<file path="src/rtl/rf_key_writer.sv">
// Debounced pushbutton write sequencer: one single-cycle WEN per accepted key press,
// with wsel/wdat captured from synchronized switches on acceptance and held until the next press.
module rf_key_writer #(
    parameter int DEBOUNCE_CYCLES = 500000,
    parameter int DW              = 32
) (
    input  logic          CLK,
    input  logic          RST,
    input  logic          key_n,
    input  logic [4:0]    wsel_in,
    input  logic [DW-1:0] wdat_in,
    output logic [4:0]    wsel,
    output logic [DW-1:0] wdat,
    output logic          WEN,
    output logic          busy,
    output logic [7:0]    write_count
);
    localparam int CW = $clog2(DEBOUNCE_CYCLES + 1);
    localparam logic [CW-1:0] CNT_LAST = CW'(DEBOUNCE_CYCLES - 1);

    localparam logic [2:0] S_IDLE       = 3'd0;
    localparam logic [2:0] S_PRESS_WAIT = 3'd1;
    localparam logic [2:0] S_WRITE      = 3'd2;
    localparam logic [2:0] S_HELD       = 3'd3;
    localparam logic [2:0] S_REL_WAIT   = 3'd4;

    logic [2:0]    state;
    logic [CW-1:0] cnt;
    logic          key_m, key_s;
    logic [4:0]    wsel_m, wsel_s;
    logic [DW-1:0] wdat_m, wdat_s;

    // Key sync resets to 1 so a reset never looks like a press on its own.
    always_ff @(posedge CLK or posedge RST) begin
        if (RST) begin
            key_m  <= 1'b1;
            key_s  <= 1'b1;
            wsel_m <= '0;
            wsel_s <= '0;
            wdat_m <= '0;
            wdat_s <= '0;
        end else begin
            key_m  <= key_n;
            key_s  <= key_m;
            wsel_m <= wsel_in;
            wsel_s <= wsel_m;
            wdat_m <= wdat_in;
            wdat_s <= wdat_m;
        end
    end

    always_ff @(posedge CLK or posedge RST) begin
        if (RST) begin
            state       <= S_IDLE;
            cnt         <= '0;
            wsel        <= '0;
            wdat        <= '0;
            WEN         <= 1'b0;
            write_count <= '0;
        end else begin
            WEN <= 1'b0;
            case (state)
                S_IDLE: begin
                    if (!key_s) begin
                        state <= S_PRESS_WAIT;
                        cnt   <= '0;
                    end
                end
                S_PRESS_WAIT: begin
                    if (key_s) begin
                        state <= S_IDLE;
                    end else if (cnt == CNT_LAST) begin
                        // WEN and the count are registered alongside entry into WRITE
                        state       <= S_WRITE;
                        wsel        <= wsel_s;
                        wdat        <= wdat_s;
                        WEN         <= 1'b1;
                        write_count <= write_count + 8'd1;
                    end else begin
                        cnt <= cnt + 1'b1;
                    end
                end
                S_WRITE: state <= S_HELD;
                S_HELD: begin
                    if (key_s) begin
                        state <= S_REL_WAIT;
                        cnt   <= '0;
                    end
                end
                S_REL_WAIT: begin
                    if (!key_s) begin
                        state <= S_HELD;
                    end else if (cnt == CNT_LAST) begin
                        state <= S_IDLE;
                    end else begin
                        cnt <= cnt + 1'b1;
                    end
                end
                default: state <= S_IDLE;
            endcase
        end
    end

    assign busy = (state != S_IDLE);
endmodule

</file>
<file path="config.mk">
export PLATFORM = asap7
export DESIGN_NAME = rf_key_writer
export DESIGN_NICKNAME = d
export VERILOG_FILES = /design/src/rtl/rf_key_writer.sv
export SDC_FILE = /design/constraint.sdc
export NUM_CORES = 1
export LEC_CHECK = 0
export ABC_AREA = 1
export BUFFER_PORTS_ARGS = -buffer_cell BUFx3_ASAP7_75t_R
export CAP_MARGIN = 15
export CORE_MARGIN = 1.5
export CORE_UTILIZATION = 35
export CORNER = TC
export DETAILED_ROUTE_END_ITERATION = 8
export GPL_TIMING_DRIVEN = 1
export PLACE_DENSITY = 0.62
export SLEW_MARGIN = 20
export SYNTH_ARGS = -nofsm -noshare
export SYNTH_HDL_FRONTEND = slang
export SYNTH_SLANG_ARGS = --single-unit
</file>
<file path="constraint.sdc">
# times in ps, capacitances in fF
create_clock -name CLK -period 1280 [get_ports CLK]
set_input_delay 256 -clock CLK [delete_from_list [all_inputs] [get_ports CLK]]
set_output_delay 256 -clock CLK [all_outputs]
set_load 0.5 [all_outputs]
</file>
==> implementation parameters, run 1 <==
Parameter                              Value

Pwr
  Power density cells ... 2570 nW/um^2
  Pleak ... 0.0813 uW
  Worst vdd ir ... 1.17 mV

Layout
  # fillers ... 1239
  Highest-count cells in the layout ignoring fill and taps ... 144 x DFFASRHQNx1, 144 x TIEHIx1, 106 x INVx1, 89 x BUFx3, 87 x OAI21x1
  Final net count ... 833
  Area used by sequential logic in the layout ... 54.6 sq um
  Antenna diode count ... 0
  Post-route design area ... 114 sq um
  Area Growth Syn to Fin ... 23.9%
  Post-layout utilization of the core ... 44.2%
  Proportion of layout cells with a drive suffix above 1 ... 20.6%
  Multi-input gate area in the final layout ... 30.2 sq um

Timing
  Final setup violating endpoints ... 0
  Total count of max-transition violations in the final report ... 0
  Worst hold-check slack ... 41.0 ps
  Worst Clk Skew ... 6.12 ps
  Setup TNS ... 0 ps
  Worst Max-Slew Pin Slew ... 210 ps
  Max Clock Freq ... 1950 MHz
  Shortest clock period the worst path allows after layout ... 512 ps
  Slew headroom ... 34.2%
  Final Cycle Share ... 40.0%
  RSZ-0062 raised after global routing ... no
  Final hold violation count ... 0

Setup path
  Critical path data arrival time ... 256 ps
  Top fanout value on the critical path ... 4
  Critical Path Source Type ... flop
  Critical path required time ... 1024 ps
  Category of the critical setup timing path ... flop to output pin
  CP Capture Type ... output pin

Placed design
  Placed wire-length estimate ... 1.11 mm
  Quantity of I/O buffers inserted on ports ... 86
  RD Place Congestion ... 0.533
  Instance area at placement ... 107 sq um

CTS
  Buffer count from post-CTS setup fixing ... 0
  Maximum number of buffers from clock root to sink ... 2
  Clock insertion delay at the later pin of the skew report ... 85 ps
  H-tree depth reported by CTS ... 4
  Total clock buffers created by CTS ... 17
  Count of hold-fix buffers inserted at cts ... 0
  Root cell of the clock tree ... BUFx4
  Sink count of the clock tree ... 144
  Clock transition at the registers of the reported paths ... 18 ps
  Clock tree from TritonCTS ... done
  CTS resizes ... 0

Global routing
  Grt ovf ... 0
  Pin count of the biggest net entering global routing ... 90
  Global-route wire length before repair ... 2.57 mm
  Vias in the first global route ... 4950
  Gr usage total ... 5.45%

Die
  Core outline area ... 258 sq um
  Standard-cell row count ... 59
  Overall die height ... 19.2 um
  Die footprint ... 369 sq um
  Number of I/O pins ... 87
  Starting Density ... 35.7%
  Chip Width ... 19.2 um

Detailed routing
  Via density ... 5.86
  Routed WL ... 1.60 mm
  Post-route DRC ... 0
  M3 Routed Length ... 761 um
  M4 layer wire length in the routed design ... 111 um
  ANT nets after route ... 0
  M2 Routed Length ... 653 um
  Wire per inst ... 1.73 um
  Iter 0 DRT Violations ... 106
  Vias after detailed routing ... 5409
  DR pass1 iterations ... 3

Synthesis
  Top FF cell, synth ... DFFASRHQNx1
  Post-synthesis cell type count ... 26
  Synth area leaders ... DFFASRHQNx1 59%, OAI21x1 11%, INVx1 5.1%
  Sequential fraction of the synthesis area ... 59.3%
  Fraction of post-synthesis cell area in the top cell type by area ... 59.3%
  Asr flop ratio synth ... 100%
  Library cell with the largest summed area after synthesis ... DFFASRHQNx1
  Mapped cell area ... 92.0 sq um
  Warnings, synthesis ... 1
  Seq cells post-synth ... 144
  Synth Area per Inst ... 0.164 sq um
  Cells after synthesis ... 562

Run
  Max-capacitance violation count ... 0

Hold path
  Worst min path class ... flop to flop

Outcome
  Outcome ... complete, no violations
[worst paths after layout]
check / to / start / cells after the start / slack (ps)
max: busy / state[0] / 4 / 768
min: wdat_s[23] / wdat_m[23] / 1 / 41
max reg2reg: wdat[30] / cnt[5] / 10 / 925
min reg2reg: wdat_s[23] / wdat_m[23] / 1 / 41
max in group asynchronous: key_m / RST / 3 / 851
min in group asynchronous: wdat_m[16] / RST / 2 / 207
[worst max-delay path, cell delays in order, from the launching register on]
cell	delay, ps
DFFASRHQNx1	80
NAND2x1	38
NOR2x2	23
INVx1	13
BUFx3	17
[registers in the layout, summed over array words and instances (netlist names)]
name	flops
wsel_s	5
write_count	8
wdat_s	32
cnt	19
WEN	1
wdat_m	32
wsel_m	5
state	3
wdat	32
key_m	1
key_s	1
wsel	5
[synthesized netlist by cell type, types with 4 or more instances]
cell type      n
XOR2x2        11
AND2x2        14
NOR2x2         5
DFFASRHQNx1  144
AOI21x1       10
INVx1        107
NAND3x1        5
BUFx2         10
AO21x1        44
AND4x1         4
NOR2x1        41
OAI21x1       87
BUFx3          6
BUFx6f         7
NAND2x2        4
AND3x1        10
NAND2x1       38
[cell families after synthesis]
family          synth area share [%]
compound gates                  16.6
other cells                   0.0475
flops                           59.3
xor+xnor                        2.44
simple gates                    13.8
buf+inv                         7.78
[layer usage]
| layer | GRT usage, % | part of all wire [%] |
|---|---|---|
| M2 | 12.7 | 41 |
| M3 | 10.2 | 48 |
| M4 | 1.98 | 6.9 |
| M5 | 2.01 | 4.6 |
| M6 | 0 | 0 |
| M7 | 0 | 0 |
[stage by stage]
| step | instances | power (uW) | setup slack, ps |
|---|---|---|---|
| floorplan | 705 | 161 | 475 |
| global placement | 889 | 169 | 776 |
| detailed placement | 889 | 169 | 776 |
| CTS | 920 | 295 | 765 |
| global route | 923 | 304 | 756 |
| finish | 923 | 293 | 768 |
[power by group]
| group | switching, uW | total (uW) | internal, uW |
|---|---|---|---|
| clock | 60.9 | 126 | 64.7 |
| combinational | 47.1 | 64.7 | 17.5 |
| sequential | 5.04 | 103 | 97.5 |
| total | 113 | 293 | 180 |
[final cells by class]
cell class	instances	share of cell area, %
flip-flops and latches	144	47.9
multi-input cells	284	26.5
repair buffers	92	7.42
tie cells	144	5.52
inverters	110	4.32
clock buffers	18	3.13
well taps	118	3.02
clock inverters	13	2.20
(Power assumes the default switching activity.)
==> inputs of run 2 (changes only) <==
--- a/config.mk
+++ b/config.mk
@@ -13,7 +13,7 @@
 export CORNER = TC
 export DETAILED_ROUTE_END_ITERATION = 8
 export GPL_TIMING_DRIVEN = 1
-export PLACE_DENSITY = 0.62
+export PLACE_DENSITY = 0.64
 export SLEW_MARGIN = 20
 export SYNTH_ARGS = -nofsm -noshare
 export SYNTH_HDL_FRONTEND = slang
==> constraint.sdc (replaced) <==
# times in ps, capacitances in fF
create_clock -name CLK -period 440 [get_ports CLK]
set_input_delay 88 -clock CLK [delete_from_list [all_inputs] [get_ports CLK]]
set_output_delay 88 -clock CLK [all_outputs]
set_load 0.5 [all_outputs]
==> implementation parameters, run 2 (same netlist as run 1, synthesis figures left out) <==
Parameter                              Value

CTS
  Clock insertion delay at the later pin of the skew report ... 84 ps
  Total clock buffers created by CTS ... 17
  Maximum number of buffers from clock root to sink ... 2
  Buffer count from post-CTS setup fixing ... 0
  CTS resizes ... 0
  Sink count of the clock tree ... 144
  H-tree depth reported by CTS ... 4
  Count of hold-fix buffers inserted at cts ... 16
  Clock tree from TritonCTS ... done
  Clock transition at the registers of the reported paths ... 16 ps
  Root cell of the clock tree ... BUFx4

Detailed routing
  Post-route DRC ... 0
  Via density ... 5.86
  Vias after detailed routing ... 5639
  M3 Routed Length ... 797 um
  M4 layer wire length in the routed design ... 121 um
  Iter 0 DRT Violations ... 114
  Wire per inst ... 1.72 um
  M2 Routed Length ... 657 um
  ANT nets after route ... 0
  DR pass1 iterations ... 3
  Routed WL ... 1.65 mm

Outcome
  Outcome ... complete, no violations

Global routing
  Vias in the first global route ... 5162
  Gr usage total ... 5.54%
  Global-route wire length before repair ... 2.63 mm
  Grt ovf ... 0
  Pin count of the biggest net entering global routing ... 64

Timing
  Final setup violating endpoints ... 0
  Final Cycle Share ... 80.2%
  Worst Clk Skew ... 6.18 ps
  Worst Max-Slew Pin Slew ... 155 ps
  Setup TNS ... 0 ps
  RSZ-0062 raised after global routing ... no
  Final hold violation count ... 0
  Total count of max-transition violations in the final report ... 0
  Max Clock Freq ... 2830 MHz
  Minimum setup slack in the final design ... 87.1 ps
  Shortest clock period the worst path allows after layout ... 353 ps
  Worst hold-check slack ... 5.58 ps
  Slew headroom ... 51.6%

Hold path
  HP Start ... wdat_in[0]
  Number of cells traversed by the worst hold path ... 1
  Worst min path class ... input pin to flop

Pwr
  Post-layout total power ... 844 uW
  Power density cells ... 7290 nW/um^2
  Worst vdd ir ... 5.27 mV
  Pleak ... 0.0826 uW

Layout
  Proportion of layout cells with a drive suffix above 1 ... 24.3%
  Highest-count cells in the layout ignoring fill and taps ... 144 x DFFASRHQNx1, 144 x TIEHIx1, 106 x INVx1, 92 x BUFx3, 87 x OAI21x1
  Final net count ... 871
  Area Growth Syn to Fin ... 25.8%
  Antenna diode count ... 0
  Final Non-Filler Cells ... 962
  Regs by FF count ... wdat (32), wdat_m (32), wdat_s (32)

Setup path
  Cell depth of the worst flop-to-flop path ... 7
  Critical Path Source Type ... flop
  Worst setup path startpoint ... cnt[11]
  Critical path data arrival time ... 413 ps
  Library cell contributing the largest single delay on the critical path ... DFFASRHQNx1
  CP Capture Type ... flop
  Delay of the slowest cell on the worst path ... 90 ps
  Reg-to-reg startpoint ... cnt[11]
  Category of the critical setup timing path ... flop to flop
  CP cell instances ... NAND2x1 > NOR2x1 > NAND3x1 > NOR2x1 > BUFx6f > AO21x1 > OAI21x1
  Top fanout value on the critical path ... 30
  Critical path required time ... 500 ps
  Cell seen most often among critical-path stages ... NOR2x1

Die
  Number of I/O pins ... 87
  Starting Density ... 35.7%
  Core outline area ... 258 sq um
  Overall die height ... 19.2 um
  Die footprint ... 369 sq um
  Chip Width ... 19.2 um
  Standard-cell row count ... 59

Placed design
  Quantity of I/O buffers inserted on ports ... 86
  RD Place Congestion ... 0.531
  Post-Place Cells ... 894
  Placed wire-length estimate ... 1.20 mm
  Placement-stage worst setup slack ... 95.1 ps

Run
  Max-capacitance violation count ... 0
run 2: cell count changes in the layout (fill, tap and decap cells not counted):
cell / before / now
INVx5: 2 / 5
BUFx3: 89 / 92
CKINVDCx5p33: 3 / 0
INVx8: 1 / 0
BUFx2: 0 / 38
BUFx16f: 1 / 0
BUFx10: 18 / 17
INVx4: 5 / 2
INVx3: 0 / 4
run 2: area by class of cell:
type	count	area, sq um
clock buffers	19	3.51
clock inverters	13	1.74
fillers	1272	142
inverters	110	4.93
multi-input cells	284	30.2
flip-flops and latches	144	54.6
well taps	118	3.44
tie cells	144	6.30
repair buffers	130	11.0
run 2: worst paths after layout:
check	to	slack (ps)
max	wsel[0]	87
min	wdat_m[0]	6
max reg2reg	wsel[0]	87
min reg2reg	wdat_s[18]	42
max in group asynchronous	wdat[1]	290
min in group asynchronous	wdat_m[15]	28
run 2: worst max-delay path: cells and delay by family (launching register included):
family | cells | cell delay (ps)
compound gates | 2 | 44
flops | 1 | 90
buf+inv | 1 | 44
simple gates | 4 | 136
run 2: per-layer routing:
metal | GRT usage (%) | part of all wire, %
M2 | 13.1 | 40
M3 | 10.5 | 48
M4 | 1.61 | 7.3
M5 | 2.09 | 4.5
M6 | 0 | 0
M7 | 0 | 0
run 2: where the power goes:
| part | switching [uW] | leakage, uW | internal (uW) |
|---|---|---|---|
| registers | 14.6 | 0.0233 | 284 |
| clock network | 170 | 0.00677 | 181 |
| logic | 139 | 0.0525 | 54.8 |
run 2: stage by stage:
stage	utilization, %	cell area [sq um]
after floorplan	-	98.3
after global placement	41.8	108
after detailed placement	41.8	108
after CTS	44.3	114
after global routing	44.9	116
final	44.9	116
==> inputs of run 3 (changes only) <==
--- a/config.mk
+++ b/config.mk
@@ -5,7 +5,7 @@
 export SDC_FILE = /design/constraint.sdc
 export NUM_CORES = 1
 export LEC_CHECK = 0
-export ABC_AREA = 1
+export ABC_AREA = 0
 export BUFFER_PORTS_ARGS = -buffer_cell BUFx3_ASAP7_75t_R
 export CAP_MARGIN = 15
 export CORE_MARGIN = 1.5
@@ -13,7 +13,7 @@
 export CORNER = TC
 export DETAILED_ROUTE_END_ITERATION = 8
 export GPL_TIMING_DRIVEN = 1
-export PLACE_DENSITY = 0.64
+export PLACE_DENSITY = 0.65
 export SLEW_MARGIN = 20
 export SYNTH_ARGS = -nofsm -noshare
 export SYNTH_HDL_FRONTEND = slang
==> constraint.sdc (replaced) <==
# times in ps, capacitances in fF
create_clock -name CLK -period 290 [get_ports CLK]
set_input_delay 58 -clock CLK [delete_from_list [all_inputs] [get_ports CLK]]
set_output_delay 58 -clock CLK [all_outputs]
set_load 0.5 [all_outputs]
==> implementation parameters, run 3 <==
Parameter                              Value

Detailed routing
  Via density ... 5.58
  M2 Routed Length ... 583 um
  Top routing layer in use ... M5
  ANT nets after route ... 0
  Wire per inst ... 1.54 um
  M4 layer wire length in the routed design ... 115 um
  Post-route DRC ... 0
  M3 Routed Length ... 761 um
  Vias after detailed routing ... 5474
  Iter 0 DRT Violations ... 128
  DR pass1 iterations ... 4
  Routed WL ... 1.51 mm

Layout
  Post-route design area ... 116 sq um
  Final net count ... 896
  Multi-input gate area in the final layout ... 23.0 sq um
  Regs by FF count ... wdat (32), wdat_m (32), wdat_s (32)
  Highest-count cells in the layout ignoring fill and taps ... 144 x DFFASRHQNx1, 144 x TIEHIx1, 136 x BUFx3, 112 x INVx1, 79 x BUFx2
  Proportion of layout cells with a drive suffix above 1 ... 37.6%
  Area used by sequential logic in the layout ... 54.6 sq um
  Antenna diode count ... 0
  Post-layout utilization of the core ... 50.0%
  # fillers ... 1123
  Area Growth Syn to Fin ... 39.2%

Timing
  Final Cycle Share ... 101%
  Final setup violating endpoints ... 2
  RSZ-0062 raised after global routing ... yes
  Worst Clk Skew ... 5.48 ps
  Final hold violation count ... 0
  Shortest clock period the worst path allows after layout ... 293 ps
  Minimum setup slack in the final design ... -2.88 ps
  Worst Max-Slew Pin Slew ... 150 ps
  Max Clock Freq ... 3410 MHz
  Total count of max-transition violations in the final report ... 0
  Slew headroom ... 53.1%

Placed design
  RD Place Congestion ... 0.542
  Placed wire-length estimate ... 1.09 mm
  Instance area at placement ... 104 sq um
  Quantity of I/O buffers inserted on ports ... 86

Setup path
  CP Capture Type ... flop
  Critical path data arrival time ... 357 ps
  Reg-to-reg endpoint ... write_count[6]
  Worst setup path startpoint ... cnt[15]
  Cell depth of the worst flop-to-flop path ... 5
  Cell seen most often among critical-path stages ... OR5x1
  Category of the critical setup timing path ... flop to flop
  CP cell instances ... OR2x2 > OR5x1 > OR3x2 > OR5x1 > XNOR2x2
  Top fanout value on the critical path ... 7
  Critical Path Source Type ... flop
  Library cell contributing the largest single delay on the critical path ... DFFASRHQNx1
  Delay of the slowest cell on the worst path ... 60 ps
  Critical path required time ... 354 ps
  Register-to-register path setup slack ... -3 ps
  Reg-to-reg startpoint ... cnt[15]

Synthesis
  Xor/xnor cell area share of the yosys netlist ... 1.40%
  Basic-gate share of the synthesized area counting and, or, nand and nor cells ... 14.4%
  Mapped cell area ... 83.6 sq um
  Seq cells post-synth ... 144
  Asr flop ratio synth ... 100%
  Post-synthesis cell type count ... 30
  Top FF cell, synth ... DFFASRHQNx1
  Fraction of post-synthesis cell area in the top cell type by area ... 65.3%
  Warnings, synthesis ... 1
  Synth area leaders ... DFFASRHQNx1 65%, INVx1 5.9%, AOI21x1 5.4%
  Dominant combinational cell family by area after synthesis ... simple AND/OR/NAND/NOR gates
  Sequential fraction of the synthesis area ... 65.3%
  Share of the synthesized area in compound gates (AO/OA/AOI/OAI) ... 10.8%
  Library cell with the largest summed area after synthesis ... DFFASRHQNx1
  Most frequent cell after synthesis ... DFFASRHQNx1
  Adder-cell share of the synthesized area ... 0%
  Cells after synthesis ... 491
  Most frequent cells after synthesis ... 144 x DFFASRHQNx1, 113 x INVx1, 47 x AND2x2, 39 x AOI21x1, 18 x NOR2x1
  Synth Area per Inst ... 0.170 sq um

Pwr
  Post-layout total power ... 1240 uW
  Power density cells ... 10700 nW/um^2
  Pleak ... 0.0921 uW
  Worst vdd ir ... 4.14 mV

Die
  Standard-cell row count ... 56
  Chip Width ... 18.5 um
  Starting Density ... 35.9%
  Die footprint ... 341 sq um
  Overall die height ... 18.5 um
  Core outline area ... 233 sq um
  Number of I/O pins ... 87

CTS
  Maximum number of buffers from clock root to sink ... 2
  Total clock buffers created by CTS ... 17
  Sink count of the clock tree ... 144
  Clock transition at the registers of the reported paths ... 16 ps
  Clock tree from TritonCTS ... done
  Clock insertion delay at the later pin of the skew report ... 84 ps
  H-tree depth reported by CTS ... 4
  Root cell of the clock tree ... BUFx4

Outcome
  Outcome ... finished, violations left
  Failing checks ... negative setup slack

Run
  Max-capacitance violation count ... 0

Global routing
  Vias in the first global route ... 5257
  Grt ovf ... 0
  Global-route wire length before repair ... 2.48 mm
  Gr usage total ... 5.55%
  Pin count of the biggest net entering global routing ... 51

Hold path
  HP Start ... wdat_in[22]
  Worst min path class ... input pin to flop
  Hold worst-path end ... wdat_m[22]
  Number of cells traversed by the worst hold path ... 3
==> run 3: changes by cell type after synthesis, moves of 8 or more <==
| cell | delta |
|---|---|
| AND2x2 | +33 |
| OR2x2 | +8 |
| OAI21x1 | -85 |
| AO21x1 | -34 |
| NAND2x1 | -33 |
| NOR2x1 | -23 |
| OR4x1 | +15 |
| AOI21x1 | +29 |
| OR3x1 | +9 |
| AO221x1 | +10 |
| XOR2x2 | -10 |
==> run 3: metal layers <==
metal	vias up	track usage, %
M1	2130	-
M2	3032	12.1
M3	249	11.1
M4	63	2.29
M5	0	1.80
M6	0	0
M7	-	0
==> run 3: timing repair <==
| action | CTS | global route |
|---|---|---|
| resized for setup | 3 | 2 |
| setup buffers | 2 | 7 |
| hold buffers | 77 | 0 |
| setup endpoints to repair | 14 | 44 |
| pin swaps | 6 | 8 |
| endpoints found under the hold margin | 50 | 0 |
==> run 3: final cells by class <==
| cell class | count | share of cell area, % |
|---|---|---|
| clock buffers | 23 | 3.69 |
| clock inverters | 9 | 0.914 |
| inverters | 113 | 4.28 |
| multi-input cells | 214 | 19.8 |
| flip-flops and latches | 144 | 46.9 |
| well taps | 112 | 2.81 |
| tie cells | 144 | 5.41 |
| repair buffers | 222 | 16.2 |
==> run 3: how the worst max path moves through the flow <==
stage                           to  slack [ps]
floorplan           write_count[7]         -11
global placement          wdat[11]         0.6
detailed placement         cnt[16]          -4
CTS                        cnt[16]          -1
global route               wdat[9]          -9
finish              write_count[6]          -3
==> run 3: logic make-up after synthesis <==
group / Yosys count
AO/OA/AOI/OAI: 76
other: 1
XOR/XNOR: 7
AND/OR/NAND/NOR: 131
buffers and inverters: 132
flip-flops: 144
==> run 3: power by group <==
group	switching (uW)	internal, uW
Combinational	121	120
Sequential	13.6	432
Clock	239	319
Total	373	871
==> run 3: per-stage QoR <==
step	hold slack, ps	std cells	setup TNS (ps)	setup WS (ps)
final	6.68	981	-4.01	-2.88
after CTS	3.83	974	-2.21	-1.29
after global routing	1.09	981	-266	-8.94
after floorplan	46.6	634	-220	-10.7
after global placement	46.7	863	0	0.606
after detailed placement	46.9	863	-32.7	-4.09
==> run 3: critical path: cells and delay by family (launching register included) <==
kind                      cells  cell delay (ps)
xor gates and xnor gates      1               30
DFF                           1               60
and+or+nand+nor               4              182
